--- src/rtl/cpu_sequencer.sv ---
// Instruction-cycle sequencer: fetch, IR load, decode, variable-length execute with memory stalls.
// Optional macro SEQ_SINGLE_STEP_EN adds in_step_pulse for one-instruction-per-pulse stepping.
module cpu_sequencer #(
    parameter int unsigned STEP_W    = 3,
    parameter int unsigned MAX_STEPS = 6,
    parameter int unsigned WAIT_MAX  = 15,
    parameter int unsigned INSTRET_W = 16
) (
    input  logic                 clk,
    input  logic                 rst_n,
    input  logic                 in_run,
    input  logic [STEP_W-1:0]    in_step_count,
    input  logic                 in_halt_op,
    input  logic                 in_mem_req,
    input  logic                 in_mem_ready,
`ifdef SEQ_SINGLE_STEP_EN
    input  logic                 in_step_pulse,
`endif
    output logic [2:0]           out_state,
    output logic [STEP_W-1:0]    out_step,
    output logic                 out_step_en,
    output logic                 out_ir_load,
    output logic                 out_pc_inc,
    output logic                 out_busy,
    output logic [INSTRET_W-1:0] out_instret,
    output logic                 out_fault
);

    localparam int unsigned WAIT_W = $clog2(WAIT_MAX + 1);

    typedef enum logic [2:0] {
        IDLE    = 3'd0,
        FETCH   = 3'd1,
        LOAD_IR = 3'd2,
        DECODE  = 3'd3,
        EXEC    = 3'd4,
        HALT    = 3'd5,
        FAULT   = 3'd6
    } state_t;

    state_t                 state_q, state_d;
    logic [STEP_W-1:0]      step_q, step_d;
    logic [STEP_W-1:0]      n_q, n_d;
    logic [WAIT_W-1:0]      wait_q, wait_d;
    logic [INSTRET_W-1:0]   instret_q, instret_d;
    logic                   halt_armed_q, halt_armed_d;
    logic                   strobe_q, busy_q, fault_q;
    logic                   stall_c;
    logic                   step_done_c;
    logic                   start_c;
    state_t                 after_retire_c;
    logic [STEP_W-1:0]      n_clamp_c;

    assign stall_c   = in_mem_req && !in_mem_ready;
    assign n_clamp_c = (in_step_count > STEP_W'(MAX_STEPS)) ? STEP_W'(MAX_STEPS) : in_step_count;

`ifdef SEQ_SINGLE_STEP_EN
    assign start_c        = in_run && in_step_pulse;
    assign after_retire_c = IDLE;
`else
    assign start_c        = in_run;
    assign after_retire_c = in_run ? FETCH : IDLE;
`endif

    // Next-state, step tracking, stall timeout and retire counting
    always_comb begin
        state_d      = state_q;
        step_d       = step_q;
        n_d          = n_q;
        wait_d       = wait_q;
        instret_d    = instret_q;
        halt_armed_d = halt_armed_q;
        step_done_c  = 1'b0;
        case (state_q)
            IDLE: begin
                if (start_c) state_d = FETCH;
            end
            FETCH:   state_d = LOAD_IR;
            LOAD_IR: state_d = DECODE;
            DECODE: begin
                n_d    = n_clamp_c;
                step_d = '0;
                wait_d = '0;
                if (in_halt_op) begin
                    state_d      = HALT;
                    instret_d    = instret_q + INSTRET_W'(1);
                    halt_armed_d = 1'b0;
                end else if (n_clamp_c == '0) begin
                    state_d   = after_retire_c;
                    instret_d = instret_q + INSTRET_W'(1);
                end else begin
                    state_d = EXEC;
                end
            end
            EXEC: begin
                if (!stall_c) begin
                    step_done_c = 1'b1;
                    wait_d      = '0;
                    if (step_q == n_q - STEP_W'(1)) begin
                        step_d    = '0;
                        state_d   = after_retire_c;
                        instret_d = instret_q + INSTRET_W'(1);
                    end else begin
                        step_d = step_q + STEP_W'(1);
                    end
                end else begin
                    wait_d = wait_q + WAIT_W'(1);
                    // This stall cycle is the WAIT_MAX-th in a row: give up
                    if (wait_q == WAIT_W'(WAIT_MAX - 1)) begin
                        state_d = FAULT;
                        step_d  = '0;
                    end
                end
            end
            HALT: begin
                if (!in_run) begin
                    halt_armed_d = 1'b1;
                end else if (halt_armed_q) begin
                    state_d = FETCH;
                end
            end
            FAULT:   state_d = FAULT;
            default: state_d = IDLE;
        endcase
    end

    always_ff @(posedge clk or negedge rst_n) begin
        if (!rst_n) begin
            state_q      <= IDLE;
            step_q       <= '0;
            n_q          <= '0;
            wait_q       <= '0;
            instret_q    <= '0;
            halt_armed_q <= 1'b0;
            strobe_q     <= 1'b0;
            busy_q       <= 1'b0;
            fault_q      <= 1'b0;
        end else begin
            state_q      <= state_d;
            step_q       <= step_d;
            n_q          <= n_d;
            wait_q       <= wait_d;
            instret_q    <= instret_d;
            halt_armed_q <= halt_armed_d;
            strobe_q     <= (state_d == LOAD_IR);
            busy_q       <= (state_d == FETCH) || (state_d == LOAD_IR) ||
                            (state_d == DECODE) || (state_d == EXEC);
            fault_q      <= (state_d == FAULT);
        end
    end

    // Step completion depends on same-cycle memory ready, so it is combinational by nature
    assign out_step_en = step_done_c;
    assign out_state   = state_q;
    assign out_step    = step_q;
    assign out_ir_load = strobe_q;
    assign out_pc_inc  = strobe_q;
    assign out_busy    = busy_q;
    assign out_instret = instret_q;
    assign out_fault   = fault_q;

endmodule
--- config.mk ---
export PLATFORM = ihp-sg13g2
export DESIGN_NAME = cpu_sequencer
export DESIGN_NICKNAME = d
export VERILOG_FILES = /design/src/rtl/cpu_sequencer.sv
export SDC_FILE = /design/constraint.sdc
export NUM_CORES = 1
export LEC_CHECK = 0
export ABC_AREA = 1
export BUFFER_PORTS_ARGS = -buffer_cell sg13g2_buf_2
export CORE_ASPECT_RATIO = 1.5
export CORE_MARGIN = 20
export CORE_UTILIZATION = 49
export DETAILED_ROUTE_END_ITERATION = 16
export PLACE_DENSITY = 0.77
export REMOVE_ABC_BUFFERS = 1
export SYNTH_ARGS = -nofsm -noshare
export SYNTH_HDL_FRONTEND = slang
export SYNTH_SLANG_ARGS = --single-unit
--- constraint.sdc ---
create_clock -name clk -period 1.3 [get_ports clk]
set_input_delay 0.13 -clock clk [delete_from_list [all_inputs] [get_ports clk]]
set_output_delay 0.13 -clock clk [all_outputs]
set_load 0.02 [all_outputs]
==> impl_metrics.yaml, run 1 <==
sta:
  rsz0062_at_grt: "no"
  fin_worst_skew_ps: 4.39
  min_period_ps: 1210
  max_slew_margin: 0.900
  post-route-period-util: 0.931
  hold_violations: 0
  finalSetupViolCount: 0
  timing.fmax_mhz: 826
  tightest_slew_ps: 251
  report.final.slew_viol_count: 0
  drv_fanout: 0
outcome:
  run_status: "finished, final reports clean"
finish:
  n_antenna_cell: 0
  final-seq-area_um2: 1620
  multi_input_area_um2: 1220
  final_area_um2: 3650
  layout.cells.non_filler: 255
  drive_above_1_share: 0.267
  nets: 259
  nFillCells: 303
  area_growth_pct: 22.2
worst_setup_path:
  r2r_slack_ps: 90
  crit_required_ps: 1400
  cp_cell_sequence: "inv_4 > nor3_2 > inv_4 > nor2_1 > a21oi_2 > nand2b_2 > nor2_2 > nand2_2 > nor2b_2 > nand2_2 > xnor2_1"
  endpoint_kind: "flop"
  r2r_start: "out_state[0]"
  critical_path.top_delay_family: "simple AND/OR/NAND/NOR gates"
  max_stage_delay_ps: 220
  start_kind: "flop"
  path_max_fanout: 5
  worst-path-buf-inv: 2
  worst_ep_arrival_time_ps: 1310
  cp-startpoint: "out_state[0]"
  path_class: "reg2reg"
  cp_slowest_cell: "dfrbpq_2"
global_routing:
  grtUsagemetal2: 0.147
  overflow: 0
  grt_max_degree: 9
  track_usage: 0.0539
  grt_pass1_vias: 1345
  grt_pass1_wl_mm: 7.98
  antenna_found_initial: 0
  busiest_layer: "Metal2"
  gr-usage-metal3: 0.0789
  use_metal4: 0
floorplanning:
  chipWidth_um: 104
  core_area_um2: 5750
  die_h_um: 136
  initial_utilization: 0.520
  tap_cells: 0
  pin_count: 36
  die_area_um2: 14100
  rows: 24
drt:
  wl_metal3_mm: 2.06
  drt-metal2-wl_mm: 2.99
  vias: 1308
  ant_nets: 0
  metal4_length_um: 33
  drc_errors: 0
  drt_iter0_markers: 36
  wl_mm: 5.09
  routedWlPerCell_um: 20.0
  avgViaCountPerCell: 5.13
  first_pass_iters: 4
power:
  power.density_nw_per_um2: 511
  p_leak_uw: 0.149
  ir_worst_vdd_uv: 4910
yosys:
  synth-compound-area-share: 0.0717
  ys_seq_area_frac: 0.541
  avgSynthCellArea_um2: 16.3
  ys_seq_elements: 33
  yosys_warnings: 1
  netlist_instances: 183
  yosys.area.top_type: "dfrbpq_1"
  syn_area_um2: 2990
  ys_top_cells_by_area: "dfrbpq_1, nand2_1, xnor2_1, nor2_1, inv_1"
  netlist.area_leader.share: 0.541
  yosys-mux-area-fraction: 0.00668
  synth_cell_types: 25
  synth_comb_area_leader: "simple AND/OR/NAND/NOR gates"
  synthSimpleGateAreaFrac: 0.231
  synth-xor-area-share: 0.0923
place:
  placed_cell_area_um2: 3430
  dp_hpwl_mm: 4.09
  place_inst: 235
  io_buffers: 35
  place.gp.congestion: 0.507
clocking:
  clk_latency_ps: 220
  cts_max_level: 3
  clock_path_buffers: 2
  cts_sinks: 33
  cts-hold-fix-buffers: 0
  root_buffer: "buf_4"
  numCtsBuffers: 9
  cts_tree: "built"
  path_clk_slew_ps: 40
run:
  drv_cap: 0
hold_path:
  hold_start: "in_run"
  min_path_type: "in2reg"
-- logic make-up (layout without fill, tap and decap cells) --
kind of cell,after synthesis,in the layout
compound gates,22,22
buf+inv,28,100
mux,1,1
simple gates,80,80
xor+xnor,19,19
flops,33,33
-- through the flow --
stage                     power, µW  worst slack [ps]  TNS, ps  utilization  hold WS, ps
after global routing           1920              6.52        0        0.635         70.6
after detailed placement       1370              35.5        0        0.596          284
final                          1870              89.9        0        0.635         81.7
after global placement         1370              68.8        0        0.596          280
after floorplan                1350             -83.9     -203            -          212
after CTS                      1880              25.6        0        0.626         71.2
-- cell usage after synthesis, drive strengths merged --
cell / instances
o21ai: 8
nand2b: 2
dfrbpq: 33
a21oi: 13
xnor2: 14
nand2: 31
nand3: 5
nor2: 20
and4: 1
nor3: 12
nand4: 4
mux2: 1
nor2b: 5
a21o: 1
xor2: 5
inv: 27
buf: 1
-- area by class of cell --
cell class,count,area share
Clock buffer,9,0.0358
Clock inverter,7,0.0104
Inverter,27,0.0443
Multi-Input combinational cell,122,0.333
Sequential cell,33,0.445
Timing Repair Buffer,57,0.131
-- path summary, 6_finish.rpt --
path / end / cells after the start
max: out_instret[4] / 11
min reg2reg: out_instret[9] / 1
max reg2reg: out_instret[4] / 11
min: halt_armed_q / 2
max in group asynchronous: out_instret[8] / 3
min in group asynchronous: out_state[1] / 1
-- layout by cell type, fill, tap and decap left out --
cell type   n
nor2b_2     1
buf_1      21
inv_4       2
nand2_2     5
nand2b_2    1
nand2_1    26
buf_4       9
a21oi_1    11
nand3_1     5
nand4_1     4
and4_1      1
dfrbpq_2    4
nor2_1     19
buf_2      36
inv_1      30
inv_2       2
xor2_1      5
a21o_1      1
nor2b_1     4
nor3_1      8
nor2_2      1
a21oi_2     2
nor3_2      4
dfrbpq_1   29
xnor2_1    14
mux2_2      1
nand2b_1    1
o21ai_1     8
-- routing by layer --
metal,vias up,part of all wire
Metal5,-,0
Metal4,0,0.0065
Metal3,12,0.41
Metal2,543,0.59
Metal1,753,-
-- flip-flops by register name, indices dropped and copies added (netlist names) --
name / cells
n_q: 3
out_state: 3
out_fault: 1
halt_armed_q: 1
out_busy: 1
wait_q: 4
out_instret: 16
out_step: 3
out_ir_load: 1
-- timing repair --
item / in CTS / in global routing
endpoints found under the setup margin: 0 / 12
resized for setup: 0 / 7
setup buffers: 0 / 4
-- report_power, final --
part           switching, µW  internal [µW]
combinational           21.5           10.8
clock                    238            269
sequential             0.409           1330
(Power assumes the default switching activity.)
==> run 2, diff against run 1 <==
--- a/config.mk
+++ b/config.mk
@@ -11,6 +11,7 @@
 export CORE_MARGIN = 20
 export CORE_UTILIZATION = 49
 export DETAILED_ROUTE_END_ITERATION = 16
+export GPL_TIMING_DRIVEN = 0
 export PLACE_DENSITY = 0.77
 export REMOVE_ABC_BUFFERS = 1
 export SYNTH_ARGS = -nofsm -noshare
==> run 2 against run 1 <==
Against the previous run: critical path depth rose by 1; clock power up 2%; wire length rose by 7.9%; final cell count increased by 6.3%; setup slack worse by 56 ps; clock-buffer cell count unchanged; design area grew 4.5%; sequential power about the same; fmax down 4.5%; largest cell class unchanged.
==> impl_metrics.yaml, run 2 (same netlist as run 1, synthesis figures left out) <==
global_routing:
  antenna_found_initial: 0
  grt_pass1_wl_mm: 8.59
  grt_pass1_vias: 1394
  overflow: 0
  track_usage: 0.0577
  grt_max_degree: 9
drt:
  vias: 1433
  first_pass_iters: 4
  wl_mm: 5.49
  drt_iter0_markers: 56
  avgViaCountPerCell: 5.29
  routedWlPerCell_um: 20.3
  drc_errors: 0
  ant_nets: 0
place:
  dp_hpwl_mm: 3.84
  io_buffers: 35
  place.gp.congestion: 0.505
  placed_cell_area_um2: 3340
finish:
  largest_reg_flops: 16
  drive_above_1_share: 0.284
  final_common_cell: "buf_1"
  area_growth_pct: 27.6
  final_cell_mix: "buf_1, buf_2, inv_1"
  n_antenna_cell: 0
  final_area_um2: 3810
  postLayoutCoreUtil: 0.663
  nets: 275
power:
  power.density_nw_per_um2: 493
  netSwitchingPower_uw: 272
  power_switching_share: 0.145
  p_comb_frac: 0.017
  clkPwrFrac: 0.276
  intPower_uw: 1610
  power_frac_seq: 0.707
  p_leak_uw: 0.140
  ir_worst_vdd_uv: 5500
  power_uw: 1880
floorplanning:
  tap_cells: 0
  chipWidth_um: 104
  die_h_um: 136
  initial_utilization: 0.520
  pin_count: 36
  die_area_um2: 14100
  rows: 24
  core_area_um2: 5750
outcome:
  run_status: "finished, final reports clean"
hold_path:
  min_path_cells: 2
  min_to: "halt_armed_q"
  hold_start: "in_run"
  min_path_type: "in2reg"
sta:
  timing.fmax_mhz: 790
  drv_fanout: 0
  fin_worst_skew_ps: 4.80
  fin_setup_tns_ps: 0
  tightest_slew_ps: 228
  rsz0062_at_grt: "yes"
  holdWs_ps: 83.4
  min_period_ps: 1270
  finalSetupViolCount: 0
  hold_violations: 0
  max_slew_margin: 0.909
  post-route-period-util: 0.974
  report.final.slew_viol_count: 0
clocking:
  clk_latency_ps: 220
  cts-hold-fix-buffers: 0
  path_clk_slew_ps: 40
  clock_path_buffers: 2
  cts_max_level: 3
  root_buffer: "buf_4"
  cts_tree: "built"
  cts_sinks: 33
  numCtsBuffers: 9
worst_setup_path:
  crit_required_ps: 1400
  rr_endpoint: "out_instret[4]"
  reg2reg_depth: 12
  path_max_fanout: 5
  r2r_start: "out_state[0]"
  r2r_slack_ps: 30
  endpoint_kind: "flop"
  path_class: "reg2reg"
  start_kind: "flop"
  worst_ep_arrival_time_ps: 1370
run:
  drv_cap: 0
-- run 2: layout make-up --
type / instances / area (µm²)
clock buffers: 9 / 131
clock inverters: 7 / 38.1
multi-input cells: 122 / 1230
repair buffers: 73 / 610
flip-flops and latches: 33 / 1630
inverters: 27 / 169
fillers: 298 / 1940
-- run 2: worst max path at each step --
stage / slack, ps / from / cells after the start / end
after floorplan: -80 / out_state[0] / 11 / out_instret[4]
after CTS: 20 / out_instret[4] / 13 / out_instret[5]
final: 30 / out_state[0] / 12 / out_instret[4]
after detailed placement: -210 / out_state[0] / 10 / out_instret[15]
after global routing: -50 / out_state[1] / 12 / out_instret[4]
after global placement: -210 / out_state[0] / 9 / out_instret[15]
-- run 2: power groups by stage --
stage          clock, µW  combinational (µW)  sequential (µW)
2_1_floorplan          0                5.68             1340
3_3_place_gp           0                28.4             1340
3_5_place_dp           0                32.8             1340
4_1_cts              533                32.8             1330
5_1_grt              571                36.9             1330
6_report             519                32.6             1330
-- run 2: routing by layer --
layer / wire length [µm] / share of wire / track usage
Metal5: 0 / 0 / 0
Metal4: 171 / 0.031 / 0
Metal3: 2160 / 0.39 / 0.0782
Metal2: 3160 / 0.57 / 0.166
-- run 2: repair_timing --
| item | 4_1_cts | 5_1_grt |
|---|---|---|
| setup buffers | 18 | 16 |
| resized for setup | 10 | 10 |
| cloned | 0 | 0 |
| pin swaps | 6 | 14 |
| endpoints found under the setup margin | 16 | 12 |
-- run 2: stage by stage --
stage	worst slack (ps)	cells
2_1_floorplan	-83.9	182
3_3_place_gp	-209	217
3_5_place_dp	-210	223
6_report	33.4	271
5_1_grt	-50.2	271
4_1_cts	15.3	257
-- run 2: critical path, cell delays in order, from the launching register on --
cell      delay [ps]
dfrbpq_2         220
inv_4             30
nor3_2           130
buf_8            120
inv_8             20
nand2_2           40
a21oi_2           70
nand2b_2         130
nor2_2            90
nand2_2           80
nor2b_2           80
nand2_2           60
xnor2_1           90
==> run 3, diff against run 2 <==
--- a/config.mk
+++ b/config.mk
@@ -9,11 +9,13 @@
 export BUFFER_PORTS_ARGS = -buffer_cell sg13g2_buf_2
 export CORE_ASPECT_RATIO = 1.5
 export CORE_MARGIN = 20
-export CORE_UTILIZATION = 49
+export CORE_UTILIZATION = 51
+export CTS_BUF_LIST = sg13g2_buf_4
 export DETAILED_ROUTE_END_ITERATION = 16
 export GPL_TIMING_DRIVEN = 0
-export PLACE_DENSITY = 0.77
+export PLACE_DENSITY = 0.79
 export REMOVE_ABC_BUFFERS = 1
+export SLEW_MARGIN = 10
 export SYNTH_ARGS = -nofsm -noshare
 export SYNTH_HDL_FRONTEND = slang
 export SYNTH_SLANG_ARGS = --single-unit
==> run 3 against run 2 <==
Against the previous run: the run now ends with negative setup slack unresolved; wire length is 1.9% lower; register-to-register slack got worse by 80 ps; non-clock buffer count decreased by 10; design area fell by 1.8%; clock power about the same; sequential share of layout area grew 0.72 points; power increased by 0.13%.
==> impl_metrics.yaml, run 3 (same netlist as run 1, synthesis figures left out) <==
outcome:
  run_status: "complete, but fails checks"
  failed_checks: "negative setup slack"
clocking:
  cts_max_level: 3
  numCtsBuffers: 9
  cts_tree: "built"
  clock_path_buffers: 2
  path_clk_slew_ps: 40
  cts_sinks: 33
  clk_latency_ps: 220
  cts-hold-fix-buffers: 0
  root_buffer: "buf_4"
place:
  place_ws_ps: -227
  place.gp.congestion: 0.508
  dp_hpwl_mm: 4.00
  io_buffers: 35
drt:
  wl_mm: 5.39
  first_pass_iters: 4
  ant_nets: 0
  avgViaCountPerCell: 5.48
  drt_iter0_markers: 72
  vias: 1429
  drc_errors: 0
  routedWlPerCell_um: 20.6
sta:
  rsz0062_at_grt: "yes"
  fin_setup_tns_ps: -80.8
  report.final.slew_viol_count: 0
  hold_violations: 0
  timing.fmax_mhz: 743
  fin_worst_skew_ps: 7.35
  post-route-period-util: 1.04
  finalSetupViolCount: 2
  setup_ws_ps: -46.1
  max_slew_margin: 0.907
  drv_fanout: 0
  min_period_ps: 1350
  tightest_slew_ps: 233
global_routing:
  antenna_found_initial: 0
  grt_pass1_wl_mm: 8.43
  overflow: 0
  track_usage: 0.0573
  grt_pass1_vias: 1364
  grt_max_degree: 9
finish:
  area_growth_pct: 25.4
  final_common_cell: "buf_2"
  final-seq-area_um2: 1630
  nFillCells: 286
  n_antenna_cell: 0
  largest_reg_flops: 16
  nets: 265
  multi_input_area_um2: 1230
  drive_above_1_share: 0.310
  final_cell_mix: "buf_2, inv_1, nand2_1"
power:
  power.density_nw_per_um2: 502
  intPower_uw: 1610
  clkPwrFrac: 0.277
  power_frac_seq: 0.705
  p_comb_frac: 0.017
  netSwitchingPower_uw: 274
  p_leak_uw: 0.136
  ir_worst_vdd_uv: 5170
  power_switching_share: 0.146
worst_setup_path:
  start_kind: "flop"
  path_max_fanout: 4
  worst_ep_arrival_time_ps: 1460
  crit_required_ps: 1410
  endpoint_kind: "flop"
  path_class: "reg2reg"
floorplanning:
  initial_utilization: 0.532
  die_area_um2: 13700
  die_h_um: 134
  pin_count: 36
  chipWidth_um: 102
  core_area_um2: 5620
  tap_cells: 0
  rows: 24
run:
  drv_cap: 0
hold_path:
  min_path_type: "in2reg"
## run 3: cell types whose count changed in the layout (fill, tap and decap cells not counted)
cell      change
dfrbpq_1      +1
buf_4         +1
dfrbpq_2      -1
buf_1        -15
inv_8         -1
inv_4         +1
buf_2         +4
## run 3: layout make-up
| cell class | count | share of cell area |
|---|---|---|
| repair buffers | 63 | 0.147 |
| clock inverters | 7 | 0.0102 |
| clock buffers | 9 | 0.0349 |
| flip-flops and latches | 33 | 0.436 |
| multi-input cells | 122 | 0.328 |
| inverters | 27 | 0.0431 |
## run 3: critical path, stage by stage (launching register included)
cell and delay, ps:
dfrbpq_2 200, nand3_1 140, nor3_2 150, nand4_1 130
buf_2 120, nor3_2 130, nand3_1 130, nor2b_1 100
nand2_1 70, nand2_1 40, nand2_1 40
## run 3: timing repair
| action | CTS | global route |
|---|---|---|
| setup buffers | 6 | 16 |
| setup endpoints to repair | 15 | 12 |
| gates resized for setup | 6 | 13 |
| pin swaps | 4 | 10 |
## run 3: through the flow
stage / hold slack [ps] / utilization / power [µW] / cell area, µm² / cells
after floorplan: 212 / - / 1350 / 2980 / 182
after global placement: 278 / 0.587 / 1370 / 3300 / 217
after detailed placement: 290 / 0.595 / 1370 / 3340 / 223
after CTS: 73.1 / 0.638 / 1900 / 3580 / 245
after global routing: 75.0 / 0.667 / 1940 / 3740 / 261
final: 76.9 / 0.667 / 1880 / 3740 / 261
## run 3: per-layer routing
metal | vias to the layer above | wire [µm] | global-route usage
Metal5 | - | 0 | 0
Metal4 | 0 | 126 | 0
Metal3 | 26 | 2160 | 0.0800
Metal2 | 644 | 3100 | 0.161
Metal1 | 759 | - | -
## run 3: power groups by stage
stage               combinational [µW]  sequential, µW  clock [µW]
floorplan                         5.68            1340           0
global placement                  28.5            1340           0
detailed placement                32.7            1340           0
CTS                               32.9            1330         538
global route                      36.4            1330         575
finish                            32.7            1330         522
## run 3: worst paths after layout
path / to / cells after the start / from / slack (ps)
worst max register to register: out_instret[14] / 10 / out_instret[1] / -50
worst min register to register: wait_q[3] / 1 / wait_q[3] / 300
worst max-delay path: out_instret[14] / 10 / out_instret[1] / -50
max in group asynchronous: out_instret[4] / 4 / rst_n / 510
min in group asynchronous: out_instret[13] / 2 / rst_n / 230
worst min-delay path: halt_armed_q / 2 / in_run / 80
